### config.mk
export PLATFORM = ihp-sg13g2
export DESIGN_NAME = serial_adder_flat
export DESIGN_NICKNAME = d
export VERILOG_FILES = /design/src/rtl/serial_adder_if.sv /design/src/rtl/serial_adder.sv /design/src/flat_wrapper.sv
export SDC_FILE = /design/constraint.sdc
export NUM_CORES = 1
export LEC_CHECK = 0
export BUFFER_PORTS_ARGS = -buffer_cell sg13g2_buf_2
export CAP_MARGIN = 5
export CORE_AREA = 18 18 112 115
export DETAILED_ROUTE_END_ITERATION = 6
export DIE_AREA = 0 0 130 133
export GPL_TIMING_DRIVEN = 1
export PLACE_DENSITY_LB_ADDON = 0.15
export RECOVER_POWER = 100
export SYNTH_ARGS = -nofsm -noshare
export SYNTH_HDL_FRONTEND = slang
export SYNTH_SLANG_ARGS = --single-unit
export TNS_END_PERCENT = 5
### constraint.sdc
create_clock -name clk -period 1 [get_ports clk]
set_input_delay 0.2 -clock clk [delete_from_list [all_inputs] [get_ports clk]]
set_output_delay 0.2 -clock clk [all_outputs]
set_load 0.005 [all_outputs]
### src/rtl/serial_adder_if.sv
// serial_adder_if: operand/result bundle for serial_adder.
// Optional macro SERIAL_ADDER_SUB_EN adds the 'sub' request line.
interface serial_adder_if #(
  parameter int unsigned WIDTH = 8
);
  logic             start;
  logic [WIDTH-1:0] a;
  logic [WIDTH-1:0] b;
  logic             cin;
`ifdef SERIAL_ADDER_SUB_EN
  logic             sub;
`endif
  logic [WIDTH-1:0] sum;
  logic             cout;
  logic             ovf;
  logic             busy;
  logic             done;

  modport master (
    output start, a, b, cin,
`ifdef SERIAL_ADDER_SUB_EN
    output sub,
`endif
    input  sum, cout, ovf, busy, done
  );

  modport slave (
    input  start, a, b, cin,
`ifdef SERIAL_ADDER_SUB_EN
    input  sub,
`endif
    output sum, cout, ovf, busy, done
  );
endinterface

### src/rtl/serial_adder.sv
// serial_adder: bit-serial adder, one bit per clock, LSB first.
// Optional macro SERIAL_ADDER_SUB_EN enables subtraction (a - b) via bus.sub.
module serial_adder #(
  parameter int unsigned WIDTH = 8
) (
  input  logic             clk,
  input  logic             rst_n,
  serial_adder_if.slave    bus
);
  localparam int unsigned     CW   = $clog2(WIDTH);
  localparam logic [CW-1:0]   LAST = CW'(WIDTH - 1);

  typedef enum logic [1:0] {IDLE, RUN, DONE} state_e;

  state_e           state_q, state_d;
  logic [WIDTH-1:0] a_q, a_d;
  logic [WIDTH-1:0] b_q, b_d;
  logic             c_q, c_d;
  logic [CW-1:0]    cnt_q, cnt_d;
  logic [WIDTH-1:0] acc_q, acc_d;
  logic [WIDTH-1:0] sum_q, sum_d;
  logic             cout_q, cout_d;
  logic             ovf_q, ovf_d;
  logic             busy_q, busy_d;
  logic             done_q, done_d;

  logic             bit_s;
  logic             carry_s;
  logic [WIDTH-1:0] acc_next;

  // Subtraction is folded into the operand latch: b is inverted and the
  // carry seeded with 1, so the run phase is the same full adder either way.
  always_comb begin
    state_d  = state_q;
    a_d      = a_q;
    b_d      = b_q;
    c_d      = c_q;
    cnt_d    = cnt_q;
    acc_d    = acc_q;
    sum_d    = sum_q;
    cout_d   = cout_q;
    ovf_d    = ovf_q;
    done_d   = 1'b0;

    bit_s    = a_q[0] ^ b_q[0] ^ c_q;
    carry_s  = (a_q[0] & b_q[0]) | (a_q[0] & c_q) | (b_q[0] & c_q);
    acc_next = {bit_s, acc_q[WIDTH-1:1]};

    case (state_q)
      IDLE, DONE: begin
        if (bus.start) begin
          state_d = RUN;
          a_d     = bus.a;
`ifdef SERIAL_ADDER_SUB_EN
          b_d     = bus.sub ? ~bus.b : bus.b;
          c_d     = bus.sub ? 1'b1   : bus.cin;
`else
          b_d     = bus.b;
          c_d     = bus.cin;
`endif
          cnt_d   = '0;
          acc_d   = '0;
        end else begin
          state_d = IDLE;
        end
      end
      RUN: begin
        a_d   = a_q >> 1;
        b_d   = b_q >> 1;
        c_d   = carry_s;
        acc_d = acc_next;
        cnt_d = cnt_q + 1'b1;
        if (cnt_q == LAST) begin
          state_d = DONE;
          sum_d   = acc_next;
          cout_d  = carry_s;
          ovf_d   = c_q ^ carry_s;
          done_d  = 1'b1;
        end
      end
      default: state_d = IDLE;
    endcase

    busy_d = (state_d == RUN);
  end

  always_ff @(posedge clk or negedge rst_n) begin
    if (!rst_n) begin
      state_q <= IDLE;
      a_q     <= '0;
      b_q     <= '0;
      c_q     <= 1'b0;
      cnt_q   <= '0;
      acc_q   <= '0;
      sum_q   <= '0;
      cout_q  <= 1'b0;
      ovf_q   <= 1'b0;
      busy_q  <= 1'b0;
      done_q  <= 1'b0;
    end else begin
      state_q <= state_d;
      a_q     <= a_d;
      b_q     <= b_d;
      c_q     <= c_d;
      cnt_q   <= cnt_d;
      acc_q   <= acc_d;
      sum_q   <= sum_d;
      cout_q  <= cout_d;
      ovf_q   <= ovf_d;
      busy_q  <= busy_d;
      done_q  <= done_d;
    end
  end

  assign bus.sum  = sum_q;
  assign bus.cout = cout_q;
  assign bus.ovf  = ovf_q;
  assign bus.busy = busy_q;
  assign bus.done = done_q;
endmodule

### src/flat_wrapper.sv
// flat-port wrapper written by rule: the top's interface ports become plain ports
module serial_adder_flat 
#(
  parameter int unsigned WIDTH = 8
)
  (clk, rst_n, bus_start, bus_a, bus_b, bus_cin, bus_sum, bus_cout, bus_ovf, bus_busy, bus_done);
  serial_adder_if #(.WIDTH(WIDTH)) bus_i ();
  input  logic clk;
  input  logic rst_n;
  input wire logic [$bits(bus_i.start)-1:0] bus_start;
  input wire logic [$bits(bus_i.a)-1:0] bus_a;
  input wire logic [$bits(bus_i.b)-1:0] bus_b;
  input wire logic [$bits(bus_i.cin)-1:0] bus_cin;
  output wire logic [$bits(bus_i.sum)-1:0] bus_sum;
  output wire logic [$bits(bus_i.cout)-1:0] bus_cout;
  output wire logic [$bits(bus_i.ovf)-1:0] bus_ovf;
  output wire logic [$bits(bus_i.busy)-1:0] bus_busy;
  output wire logic [$bits(bus_i.done)-1:0] bus_done;
  assign bus_i.start = bus_start;
  assign bus_i.a = bus_a;
  assign bus_i.b = bus_b;
  assign bus_i.cin = bus_cin;
  assign bus_sum = bus_i.sum;
  assign bus_cout = bus_i.cout;
  assign bus_ovf = bus_i.ovf;
  assign bus_busy = bus_i.busy;
  assign bus_done = bus_i.done;
  serial_adder #(.WIDTH(WIDTH)) u_core (.clk(clk), .rst_n(rst_n), .bus(bus_i));
endmodule
Word-level counts from Yosys, hierarchy flattened. Cells that the tools add are included. Widths: inputs -> output; s select.

Output and inout bits: 12. Bits in latches: 0. Flip-flop bits (word level): 42. Word-level logic and storage cells: 45. Memories: 0. Bits in writable memories: 0. ROM bits: 0. Input bits: 20.

Add/sub/neg operators: 1. Order comparisons: 0. Div/mod/pow operators: 0. Reduce and logical (&&, ||, !) cells: 5. Shift operators: 0. Multipliers: 0. Equal/unequal tests: 5. Bitwise operators: 8. Muxes and demuxes: 15.

Operators with widths (count): $pmux 8 s2 (3); $mux 8 (3); $pmux 3 s2 (1); $eq 2x1->1 const B (2); $mux 1 (4); $pmux 2 s2 (1); $reduce_and 2->1 (2); $add 3x1->3 const B (1); $and 1x1->1 (3); $eq 3x3->1 const B (1); $mux 3 (1); $xor 1x1->1 (3); $eq 2x2->1 const B (1); $logic_not 2->1 (1); $mux 2 (1); $ne 2x2->1 const B (1); $or 1x1->1 (2); $pmux 1 s2 (1); $reduce_bool 2->1 (1); $reduce_or 2->1 (1).

Depth between registers and ports, before layout. Gate-level depths: netlist of run 1.

Depth in word-level cells: 4. Gate-level depth with buffers: 5. Mapped depth without buffers: 4.

Worst setup path before layout of run 1. No wires, ideal clock.

Path type: register to register. From: register u_core.state_q[0]. To: register u_core.sum_q[7] (netlist: u_core.bus.sum[7]). Required time: 0.878 ns. Clock period less this slack: 0.850 ns. Path buffers: 0. Setup time: 0.122 ns. Slack: 0.150 ns. Cell stages (with the launch flop): 5. Arrival time: 0.728 ns. Cell sequence: dfrbpq_1 > nor2b_2 > nand2_2 > inv_4 > mux2_1.

Cells in the longest elaborated chain, start to end: 2.

RTL lines: start: declaration (RTL line serial_adder.sv:15) `state_e state_q, state_d;`; start signal: assignment (RTL line serial_adder.sv:101) `state_q <= state_d;`; $eq 2x1->1 (RTL line serial_adder.sv:49) `case (state_q)`; $reduce_and 2->1 (no source line); end signal: assignment (RTL line serial_adder.sv:107) `sum_q <= sum_d;`; end: declaration (RTL line serial_adder.sv:21) `logic [WIDTH-1:0] sum_q, sum_d;`.

No other way between the ends. A chain may end at the register's enable or synchronous reset.

Final worst setup path of run 1.
From: register u_core.cnt_q[2]. To: register u_core.sum_q[0] (netlist: u_core.bus.sum[0]).

Cells in the longest elaborated chain, start to end: 2.

RTL lines: start: declaration (RTL line serial_adder.sv:19) `logic [CW-1:0] cnt_q, cnt_d;`; start signal: assignment (RTL line serial_adder.sv:105) `cnt_q <= cnt_d;`; $eq 3x3->1 (RTL line serial_adder.sv:73) `if (cnt_q == LAST) begin`; $reduce_and 2->1 (no source line).

No other way between the ends.

==> impl_results.md, run 1 <==
- Leakage power: 338 nW
- Post-place instance area: 3580 um^2
- Sink Count: 39
- Largest net degree at the start of global routing: 9
- Total congestion overflow after global routing: 0
- Num ports: 32
- Actual transition at the worst max-transition pin: 0.237 ns
- Fraction of the core area covered by cells at the end of the flow: 41.5%
- Syn Area/Cell: 23.3 um^2
- Number of antenna diodes: 0
- Detail Route Antenna Nets: 0
- Worst hold stages: 3
- Endpoints failing hold: 0
- Die outline area: 17300 um^2
- TNS Setup: 0 ns
- Max-cap check violation count: 0
- Post-synthesis instance area: 3190 um^2
- Power Dens Cells: 1480 nW/um^2
- Total of warnings raised by yosys: 1
- Final GP Congestion: 0.479
- Path type of the worst min-delay path: in -> reg
- Time the worst path needs with I/O delays and setup: 0.928 ns
- Number of remaining DRC errors: 0
- Setup violation total in the final timing report: 0
- Critical path capture point type: flip-flop
- Critical path launch point type: flip-flop
- Synth top cells by count: sg13g2_dfrbpq_1 (39), sg13g2_mux2_1 (38), sg13g2_o21ai_1 (12), sg13g2_nand2_1 (8), sg13g2_nand3_1 (7)
- HPWL after DPL: 3980 um
- Effective utilization at floorplan: 36.0%
- Startpoint of the most critical setup path: u_core.cnt_q[2]$_DFFE_PN0P_
- Area growth from synthesis to layout: 15.1%
- Number of buffers between clock root and the deepest sink: 2
- Most used flip-flop cell after synthesis: sg13g2_dfrbpq_1
- Clock tree root buffer cell: sg13g2_buf_4
- Kind of critical path: reg -> reg
- RSZ-0062 raised after global routing: no
- R2R depth: 4
- Area share of the largest cell type after synthesis: 59.9%
- Highest Clock Rate: 1080 MHz
- CTS tree: done
- Post-cts hold buffer count: 0
- Final net count: 212
- Post-route standard cell area excluding fillers: 3670 um^2
- Peak VDD IR: 11.1 mV
- Yosys reg bits: 39
- Most area-hungry cell type in the Yosys netlist: sg13g2_dfrbpq_1
- Fillers: 555
- Y dimension of the die: 133 um
- Routed length on Metal4: 41 um
- Routed via count divided by cell count: 6.01
- Initial antenna violation count: 0
- Yosys cell types: 23
- Worst Setup EP: u_core.bus.sum[0]$_DFFE_PN0P_
- Status: finished clean
- Pins over their fanout limit: 0
- Count of input and output buffers: 31
- Wire length per cell after detailed routing: 27.7 um
- Post-Synthesis Net Count: 157
- Biggest fanout along the worst timing path: 8
- Site Rows: 25
- Ratio of final minimum period to clock period: 92.8%
- Wire length reported by the detailed router: 5300 um
- Clock-pin transition on the worst setup and hold timing paths: 0.04 ns
- Core Footprint: 8850 um^2
- Arrival time of the worst setup path: 1.03 ns
- Number of clock buffers inserted by TritonCTS: 9
- Post-route Metal2 wirelength: 2880 um
- Fraction of the yosys area taken by sequential cells: 59.9%
- Worst slew margin relative to its limit: 90.6%
- Worst-skew pair later-pin latency: 0.23 ns
- Startpoint of the most critical register-to-register path: u_core.cnt_q[2]$_DFFE_PN0P_
- Total via count after detailed routing: 1148
- Via count of the first global-routing pass: 1298
- Final count of pins violating max slew: 0
- Endpoint of the most critical register-to-register path: u_core.bus.sum[0]$_DFFE_PN0P_
- Worst Min Path Start: bus_b[7]
- H-tree depth: 3
- Total global-route track usage: 4.67%
- Cell with the most instances after synthesis: sg13g2_dfrbpq_1
- Metal3 Wirelength: 2380 um
- Detailed-router iteration count before antenna repair: 4
- Cell types occupying the most area after synthesis: sg13g2_dfrbpq_1 (60%), sg13g2_mux2_1 (22%), sg13g2_o21ai_1 (3.4%)
- Worst endpoint required time: 1.11 ns
- Share of cells above drive strength 1: 19.4%
- Number of well taps: 0
- Setup slack, reg-to-reg: 0.07 ns
- Post-Synthesis Cells: 137
- Width of the die: 130 um
- Wire length of the first global-routing pass: 8540 um
- DRC marker count from the first detailed-route iteration: 29
- Clock skew after layout: 0.00465 ns
## kinds of logic after synthesis
group,share of synthesized area (%)
buffers and inverters,3.93
XOR/XNOR,0.911
AO/OA/AOI/OAI,5.35
multiplexers,21.6
flip-flops,59.9
AND/OR/NAND/NOR,8.25
## routing by layer
metal | vias up | part of all wire [%] | GRT usage, %
Metal5 | - | 0 | 0
Metal4 | 0 | 0.77 | 0
Metal3 | 2 | 45 | 7.38
Metal2 | 527 | 54 | 12.0
Metal1 | 619 | - | -
## worst max-delay path, cell delays in order, from the launching register on
cell and delay [ns]:
sg13g2_dfrbpq_1 0.22, sg13g2_and3_1 0.16, sg13g2_nand2_2 0.19, sg13g2_inv_4 0.07, sg13g2_mux2_1 0.17
## power breakdown
group          internal (mW)  switching [mW]
Combinational          0.895           0.636
Sequential              2.99           0.229
Clock                  0.333           0.348
## through the flow
step,instances,setup WS [ns],hold slack [ns],total power [mW]
2_1_floorplan,137,0.150,0.267,4.33
3_3_place_gp,181,0.0505,0.289,4.83
3_5_place_dp,181,0.0490,0.284,4.85
4_1_cts,191,0.0328,0.123,5.55
5_1_grt,191,0.00277,0.121,5.75
6_report,191,0.0720,0.135,5.43
## cell type report
class / count / area (um^2) / area share [%]
inverter: 6 / 38.1 / 1.04
clock buffer: 9 / 131 / 3.56
clock inverter: 1 / 5.44 / 0.148
multi-input combinational: 86 / 1160 / 31.5
sequential: 39 / 1910 / 52.1
timing repair buffer: 50 / 428 / 11.7
## cells in the final DEF, fill, tap and decap left out, drive strengths merged
master / Yosys / final
nand3b: 1 / 1
nor2: 1 / 1
or3: 2 / 2
nand3: 7 / 7
mux2: 38 / 38
nand2: 9 / 9
dfrbpq: 39 / 39
nor2b: 2 / 2
a21o: 2 / 2
o21ai: 12 / 12
buf: 6 / 59
nor4: 1 / 1
inv: 6 / 7
xnor2: 2 / 2
and3: 2 / 2
nand2b: 3 / 3
a21oi: 4 / 4
## sequential cells by signal (all words and copies together), names as in the netlist, 3 cells and up
name	count
u_core.cnt_q	3
u_core.a_q	8
u_core.bus.sum	8
u_core.b_q	8
u_core.acc_q	7
## timing repair
action | in CTS | in global routing
setup buffers | 0 | 0
resized for setup | 0 | 2
endpoints found under the setup margin | 0 | 13
## worst min path at each step
stage | endpoint | slack [ns]
3_3_place_gp | u_core.b_q[7]$_DFFE_PN0P_ | 0.29
6_report | u_core.b_q[7]$_DFFE_PN0P_ | 0.14
4_1_cts | u_core.b_q[7]$_DFFE_PN0P_ | 0.12
2_1_floorplan | u_core.acc_q[1]$_DFFE_PN0P_ | 0.27
5_1_grt | u_core.b_q[7]$_DFFE_PN0P_ | 0.12
3_5_place_dp | u_core.acc_q[1]$_DFFE_PN0P_ | 0.28
(Power assumes the default switching activity.)
==> run 2, diff against run 1 <==
CORE_AREA = 18 18 105 91   (was 18 18 112 115)
DIE_AREA = 0 0 123 109   (was 0 0 130 133)
==> impl_results.md, run 2 (synthesis gave the netlist of run 1 again) <==
- Status: finished clean
- Leakage power: 178 nW (-47%)
- CTS tree: done
- Post-cts hold buffer count: 0 (unchanged)
- Power, Total: 5.43 mW (about the same)
- Number of remaining DRC errors: 0 (unchanged)
- Wire length per cell after detailed routing: 26.2 um (-5.5%)
- Footprint of the flip-flops and latches: 1910 um^2 (unchanged)
- H-tree depth: 3 (unchanged)
- Number of instances resized during post-cts repair: 0 (unchanged)
- Clock skew after layout: 0.00478 ns (+0.000136 ns)
- Total congestion overflow after global routing: 0 (unchanged)
- Worst slew margin relative to its limit: 90.8% (+0.28 points)
- Clock-pin transition on the worst setup and hold timing paths: 0.04 ns (about the same)
- Setup violation total in the final timing report: 0 (unchanged)
- Actual transition at the worst max-transition pin: 0.230 ns (-0.00693 ns)
- Count of input and output buffers: 31 (unchanged)
- DRC marker count from the first detailed-route iteration: 44 (+52%)
- Number of well taps: 0 (unchanged)
- Ratio of final minimum period to clock period: 93.4% (+0.60 points)
- Post-CTS Setup Inserts: 0 (unchanged)
- Peak VDD IR: 8.60 mV (-23%)
- Width of the die: 123 um (-5.4%)
- Pins over their fanout limit: 0 (unchanged)
- Routed via count divided by cell count: 6.00 (-0.17%)
- Post-place instance area: 3570 um^2 (-0.46%)
- Number of buffers between clock root and the deepest sink: 2 (unchanged)
- Detailed-router iteration count before antenna repair: 4 (unchanged)
- Area growth from synthesis to layout: 15.8%
- Core Footprint: 6210 um^2 (-30%)
- Path type of the worst min-delay path: in -> reg
- Largest net degree at the start of global routing: 9 (unchanged)
- RSZ-0062 raised after global routing: no
- Most prevalent standard cell on the critical path: sg13g2_mux2_1
- HPWL after DPL: 3880 um (-2.4%)
- Highest Clock Rate: 1070 MHz (-0.65%)
- TNS Setup: 0 ns (unchanged)
- Peak per-stage delay on the critical path: 0.22 ns (about the same)
- Arrival time of the worst setup path: 1.04 ns (about the same)
- Post-place setup slack: 0.0313 ns (-0.0177 ns)
- Number of clock buffers inserted by TritonCTS: 9 (unchanged)
- Worst endpoint required time: 1.11 ns (about the same)
- Y dimension of the die: 109 um (-18%)
- Final net count: 213 (+0.47%)
- Final count of pins violating max slew: 0 (unchanged)
- Standard cell with the maximum stage delay on the critical path: sg13g2_dfrbpq_1
- Num ports: 32 (unchanged)
- Final GP Congestion: 0.485 (+1.3%)
- Post-route standard cell area excluding fillers: 3690 um^2 (+0.64%)
- Initial antenna violation count: 0 (unchanged)
- Cell breakdown of the critical path: nand2b_1, buf_4, mux2_1, mux2_1
- Critical path capture point type: flip-flop
- Fillers: 330 (-41%)
- Commonest non-fill, non-tap cell in the layout: sg13g2_dfrbpq_1
- Power Dens Cells: 1470 nW/um^2 (-0.56%)
- Detail Route Antenna Nets: 0 (unchanged)
- Setup ws final: 0.0660 ns (-0.00603 ns)
- Time the worst path needs with I/O delays and setup: 0.934 ns (+0.00603 ns)
- Multi-input gate area in the final layout: 1160 um^2 (+0.47%)
- Via count of the first global-routing pass: 1301 (+0.23%)
- Wire length reported by the detailed router: 5030 um (-5.0%)
- Sink Count: 39 (unchanged)
- Endpoints failing hold: 0 (unchanged)
- Commonest non-fill, non-tap cells in the layout: sg13g2_dfrbpq_1 (39), sg13g2_mux2_1 (38), sg13g2_buf_1 (28)
- Clock tree root buffer cell: sg13g2_buf_4
- Total via count after detailed routing: 1152 (+0.35%)
- Effective utilization at floorplan: 51.4% (+15 points)
- Wire length of the first global-routing pass: 8230 um (-3.6%)
- Total global-route track usage: 5.61% (+0.94 points)
- Site Rows: 19 (-24%)
- Share of cells above drive strength 1: 19.3% (-0.10 points)
- Worst-skew pair later-pin latency: 0.22 ns (about the same)
- Kind of critical path: reg -> reg
- Critical path launch point type: flip-flop
- Die outline area: 13400 um^2 (-22%)
- Number of antenna diodes: 0 (unchanged)
- Biggest fanout along the worst timing path: 8 (unchanged)
- Max-cap check violation count: 0 (unchanged)
-- run 2: cell count changes in the layout (fill, tap and decap cells not counted), sizes merged --
cell	delta
buf	+1
-- run 2: power by group --
part           switching, mW  internal (mW)  total [mW]
Combinational          0.632          0.909        1.54
Sequential             0.238           2.99        3.23
Clock                  0.332          0.332       0.664
-- run 2: through the flow --
| stage | hold WS (ns) | std cells | utilization [%] |
|---|---|---|---|
| 5_1_grt | 0.129 | 192 | 59.5 |
| 3_3_place_gp | 0.289 | 182 | 57.5 |
| 3_5_place_dp | 0.284 | 182 | 57.5 |
| 6_report | 0.150 | 192 | 59.5 |
| 2_1_floorplan | 0.267 | 137 | - |
| 4_1_cts | 0.144 | 192 | 59.6 |
-- run 2: final timing paths --
kind / startpoint / endpoint / cells past startpoint / slack [ns]
worst max register to register: u_core.state_q[0]$_DFF_PN0_ / u_core.b_q[2]$_DFFE_PN0P_ / 4 / 0.07
worst min-delay path: bus_a[7] / u_core.a_q[7]$_DFFE_PN0P_ / 3 / 0.15
max in group asynchronous: rst_n / u_core.cnt_q[2]$_DFFE_PN0P_ / 2 / 0.46
min in group asynchronous: rst_n / u_core.acc_q[3]$_DFFE_PN0P_ / 2 / 0.35
worst min register to register: u_core.acc_q[1]$_DFFE_PN0P_ / u_core.acc_q[1]$_DFFE_PN0P_ / 2 / 0.29
worst max-delay path: u_core.state_q[0]$_DFF_PN0_ / u_core.b_q[2]$_DFFE_PN0P_ / 4 / 0.07
-- run 2: area by class of cell --
type | instances | share of cell area (%)
Sequential cell | 39 | 51.7
Clock inverter | 1 | 0.147
Inverter | 6 | 1.03
Timing Repair Buffer | 51 | 12.1
Clock buffer | 9 | 3.54
Multi-Input combinational cell | 86 | 31.4
-- run 2: layer usage --
metal | global-route usage, % | up-vias | wire length, um
Metal1 | - | 625 | -
Metal2 | 14.2 | 518 | 2720
Metal3 | 8.93 | 9 | 2270
Metal4 | 0 | 0 | 38
Metal5 | 0 | - | 0
-- run 2: critical path, delay by kind of cell, from the launching register on --
family / cells / cell delay [ns]
mux: 2 / 0.28
simple gates: 1 / 0.15
buf+inv: 1 / 0.16
flops: 1 / 0.22
==> run 3, diff against run 2 <==
--- a/config.mk
+++ b/config.mk
@@ -15,2 +15,3 @@
 export RECOVER_POWER = 100
+export SKIP_LAST_GASP = 1
 export SYNTH_ARGS = -nofsm -noshare
==> constraint.sdc (replaced) <==
create_clock -name clk -period 1 [get_ports clk]
set_input_delay 0.1 -clock clk [delete_from_list [all_inputs] [get_ports clk]]
set_output_delay 0.1 -clock clk [all_outputs]
set_load 0.005 [all_outputs]
==> impl_results.md, run 3 (synthesis gave the netlist of run 1 again) <==
- Clock skew after layout: 0.00247 ns (-0.00231 ns)
- Endpoints failing hold: 0 (unchanged)
- Width of the die: 123 um (unchanged)
- Top sig layer: Metal4
- Metal3 Wirelength: 2280 um (+0.31%)
- Worst endpoint required time: 1.11 ns (about the same)
- Wire length reported by the detailed router: 5160 um (+2.6%)
- Post-route Metal2 wirelength: 2810 um (+3.0%)
- Worst slew margin relative to its limit: 90.9% (about the same)
- Core Footprint: 6210 um^2 (unchanged)
- HPWL after DPL: 4010 um (+3.4%)
- Actual transition at the worst max-transition pin: 0.228 ns (-0.00219 ns)
- Number of well taps: 0 (unchanged)
- Power, Total: 5.43 mW (-0.14%)
- Post-placement cell count: 179 (-1.6%)
- Status: finished clean
- Biggest fanout along the worst timing path: 8 (unchanged)
- Cell breakdown of the critical path: nand2b_1, buf_2, mux2_1, mux2_1
- Share of cells above drive strength 1: 21.2% (+1.9 points)
- Num ports: 32 (unchanged)
- Arrival time of the worst setup path: 1.08 ns (+0.04 ns)
- Final GP Congestion: 0.485 (about the same)
- Clock tree root buffer cell: sg13g2_buf_4
- Kind of critical path: reg -> reg
- Worst-skew pair later-pin latency: 0.23 ns (about the same)
- Commonest non-fill, non-tap cell in the layout: sg13g2_dfrbpq_1
- Total via count after detailed routing: 1157 (+0.43%)
- Peak per-stage delay on the critical path: 0.23 ns (about the same)
- Total buffers and inverters traversed by the critical path: 1 (unchanged)
- Peak VDD IR: 14.0 mV (+63%)
- Post-route standard cell area excluding fillers: 3660 um^2 (-0.93%)
- Number of clock buffers inserted by TritonCTS: 9 (unchanged)
- Time the worst path needs with I/O delays and setup: 0.971 ns (+0.0372 ns)
- Effective utilization at floorplan: 51.4% (unchanged)
- Y dimension of the die: 109 um (unchanged)
- Highest Clock Rate: 1030 MHz (-3.8%)
- DRC marker count from the first detailed-route iteration: 52 (+18%)
- Post-cts hold buffer count: 0 (unchanged)
- Commonest non-fill, non-tap cells in the layout: sg13g2_dfrbpq_1 (39), sg13g2_mux2_1 (38), sg13g2_buf_2 (25)
- Final net count: 210 (-1.4%)
- Sink Count: 39 (unchanged)
- Number of antenna diodes: 0 (unchanged)
- Detailed-router iteration count before antenna repair: 4 (unchanged)
- Leakage power: 178 nW (+0.28%)
- Standard cell with the maximum stage delay on the critical path: sg13g2_dfrbpq_1
- Critical path capture point type: flip-flop
- Area growth from synthesis to layout: 14.7%
- Most prevalent standard cell on the critical path: sg13g2_mux2_1
- Gate family responsible for the most delay along the worst path: multiplexers
- RSZ-0062 raised after global routing: yes
- Number of buffers between clock root and the deepest sink: 2 (unchanged)
- Fillers: 333 (+0.91%)
- Pins over their fanout limit: 0 (unchanged)
- Post-place instance area: 3560 um^2 (-0.25%)
- Routed length on Metal4: 80 um (+110%)
- Ratio of final minimum period to clock period: 97.1% (+3.7 points)
- Clock-pin transition on the worst setup and hold timing paths: 0.04 ns (about the same)
- Fraction of the core area covered by cells at the end of the flow: 58.9% (-0.56 points)
- Wire length per cell after detailed routing: 27.3 um (+4.2%)
- Wire length of the first global-routing pass: 8520 um (+3.5%)
- Setup violation total in the final timing report: 0 (unchanged)
- Total congestion overflow after global routing: 0 (unchanged)
- Max-cap check violation count: 0 (unchanged)
- H-tree depth: 3 (unchanged)
- Final standard cell count with taps included and fillers excluded: 189 (-1.6%)
- Die outline area: 13400 um^2 (unchanged)
- Count of input and output buffers: 31 (unchanged)
- Critical path launch point type: flip-flop
- Initial antenna violation count: 0 (unchanged)
- CTS tree: done
- Site Rows: 19 (unchanged)
- Detail Route Antenna Nets: 0 (unchanged)
- Total global-route track usage: 5.87% (+0.26 points)
- Largest net degree at the start of global routing: 9 (unchanged)
- Routed via count divided by cell count: 6.12 (+2.0%)
- Path type of the worst min-delay path: in -> reg
- Final count of pins violating max slew: 0 (unchanged)
- Power Dens Cells: 1480 nW/um^2 (+0.80%)
- Number of remaining DRC errors: 0 (unchanged)
- Via count of the first global-routing pass: 1299 (-0.15%)
-- run 3: cell types whose count changed in the layout (fill, tap and decap cells not counted), sizes merged --
| cell | change |
|---|---|
| buf | -3 |
-- run 3: path summary, 6_finish.rpt --
kind / start / slack, ns / endpoint / cells after the start
max in group asynchronous: rst_n / 0.39 / u_core.acc_q[2]$_DFFE_PN0P_ / 3
min in group asynchronous: rst_n / 0.19 / u_core.a_q[6]$_DFFE_PN0P_ / 1
worst max register to register: u_core.state_q[0]$_DFF_PN0_ / 0.03 / u_core.b_q[4]$_DFFE_PN0P_ / 4
worst min register to register: u_core.acc_q[1]$_DFFE_PN0P_ / 0.29 / u_core.acc_q[1]$_DFFE_PN0P_ / 2
worst min-delay path: bus_a[7] / 0.05 / u_core.a_q[7]$_DFFE_PN0P_ / 3
worst max-delay path: u_core.state_q[0]$_DFF_PN0_ / 0.03 / u_core.b_q[4]$_DFFE_PN0P_ / 4
-- run 3: power breakdown --
part / switching, mW / internal (mW) / total (mW)
Sequential: 0.242 / 2.99 / 3.23
Clock: 0.337 / 0.332 / 0.669
Combinational: 0.634 / 0.890 / 1.52
Total: 1.21 / 4.21 / 5.43
-- run 3: routing by layer --
layer   vias to the layer above  GRT usage (%)
Metal5                        -              0
Metal4                        0              0
Metal3                       15           9.00
Metal2                      525           15.3
Metal1                      617              -
-- run 3: per-stage QoR --
stage	setup WS (ns)	setup TNS (ns)	hold WS, ns
2_1_floorplan	0.150	0	0.196
5_1_grt	-0.0345	-0.167	0.0317
3_3_place_gp	0.0907	0	0.277
4_1_cts	0.0185	0	0.0399
3_5_place_dp	0.0305	0	0.277
6_report	0.0288	0	0.0461
-- run 3: worst reg2reg max path, delay by kind of cell, from the launching register on --
kind | cells | stage delay [ns]
buf+inv | 1 | 0.17
flops | 1 | 0.23
mux | 2 | 0.31
simple gates | 1 | 0.14
-- run 3: cell type report --
| class | instances | area (um^2) | share of cell area (%) |
|---|---|---|---|
| Sequential cell | 39 | 1910 | 52.2 |
| Clock inverter | 1 | 5.44 | 0.149 |
| Multi-Input combinational cell | 86 | 1160 | 31.6 |
| Timing Repair Buffer | 48 | 417 | 11.4 |
| Inverter | 6 | 38.1 | 1.04 |
| Clock buffer | 9 | 131 | 3.57 |
-- run 3: what timing repair did --
item,in CTS,in global routing
setup buffers,0,0
resized for setup,0,1
setup endpoints to repair,0,13
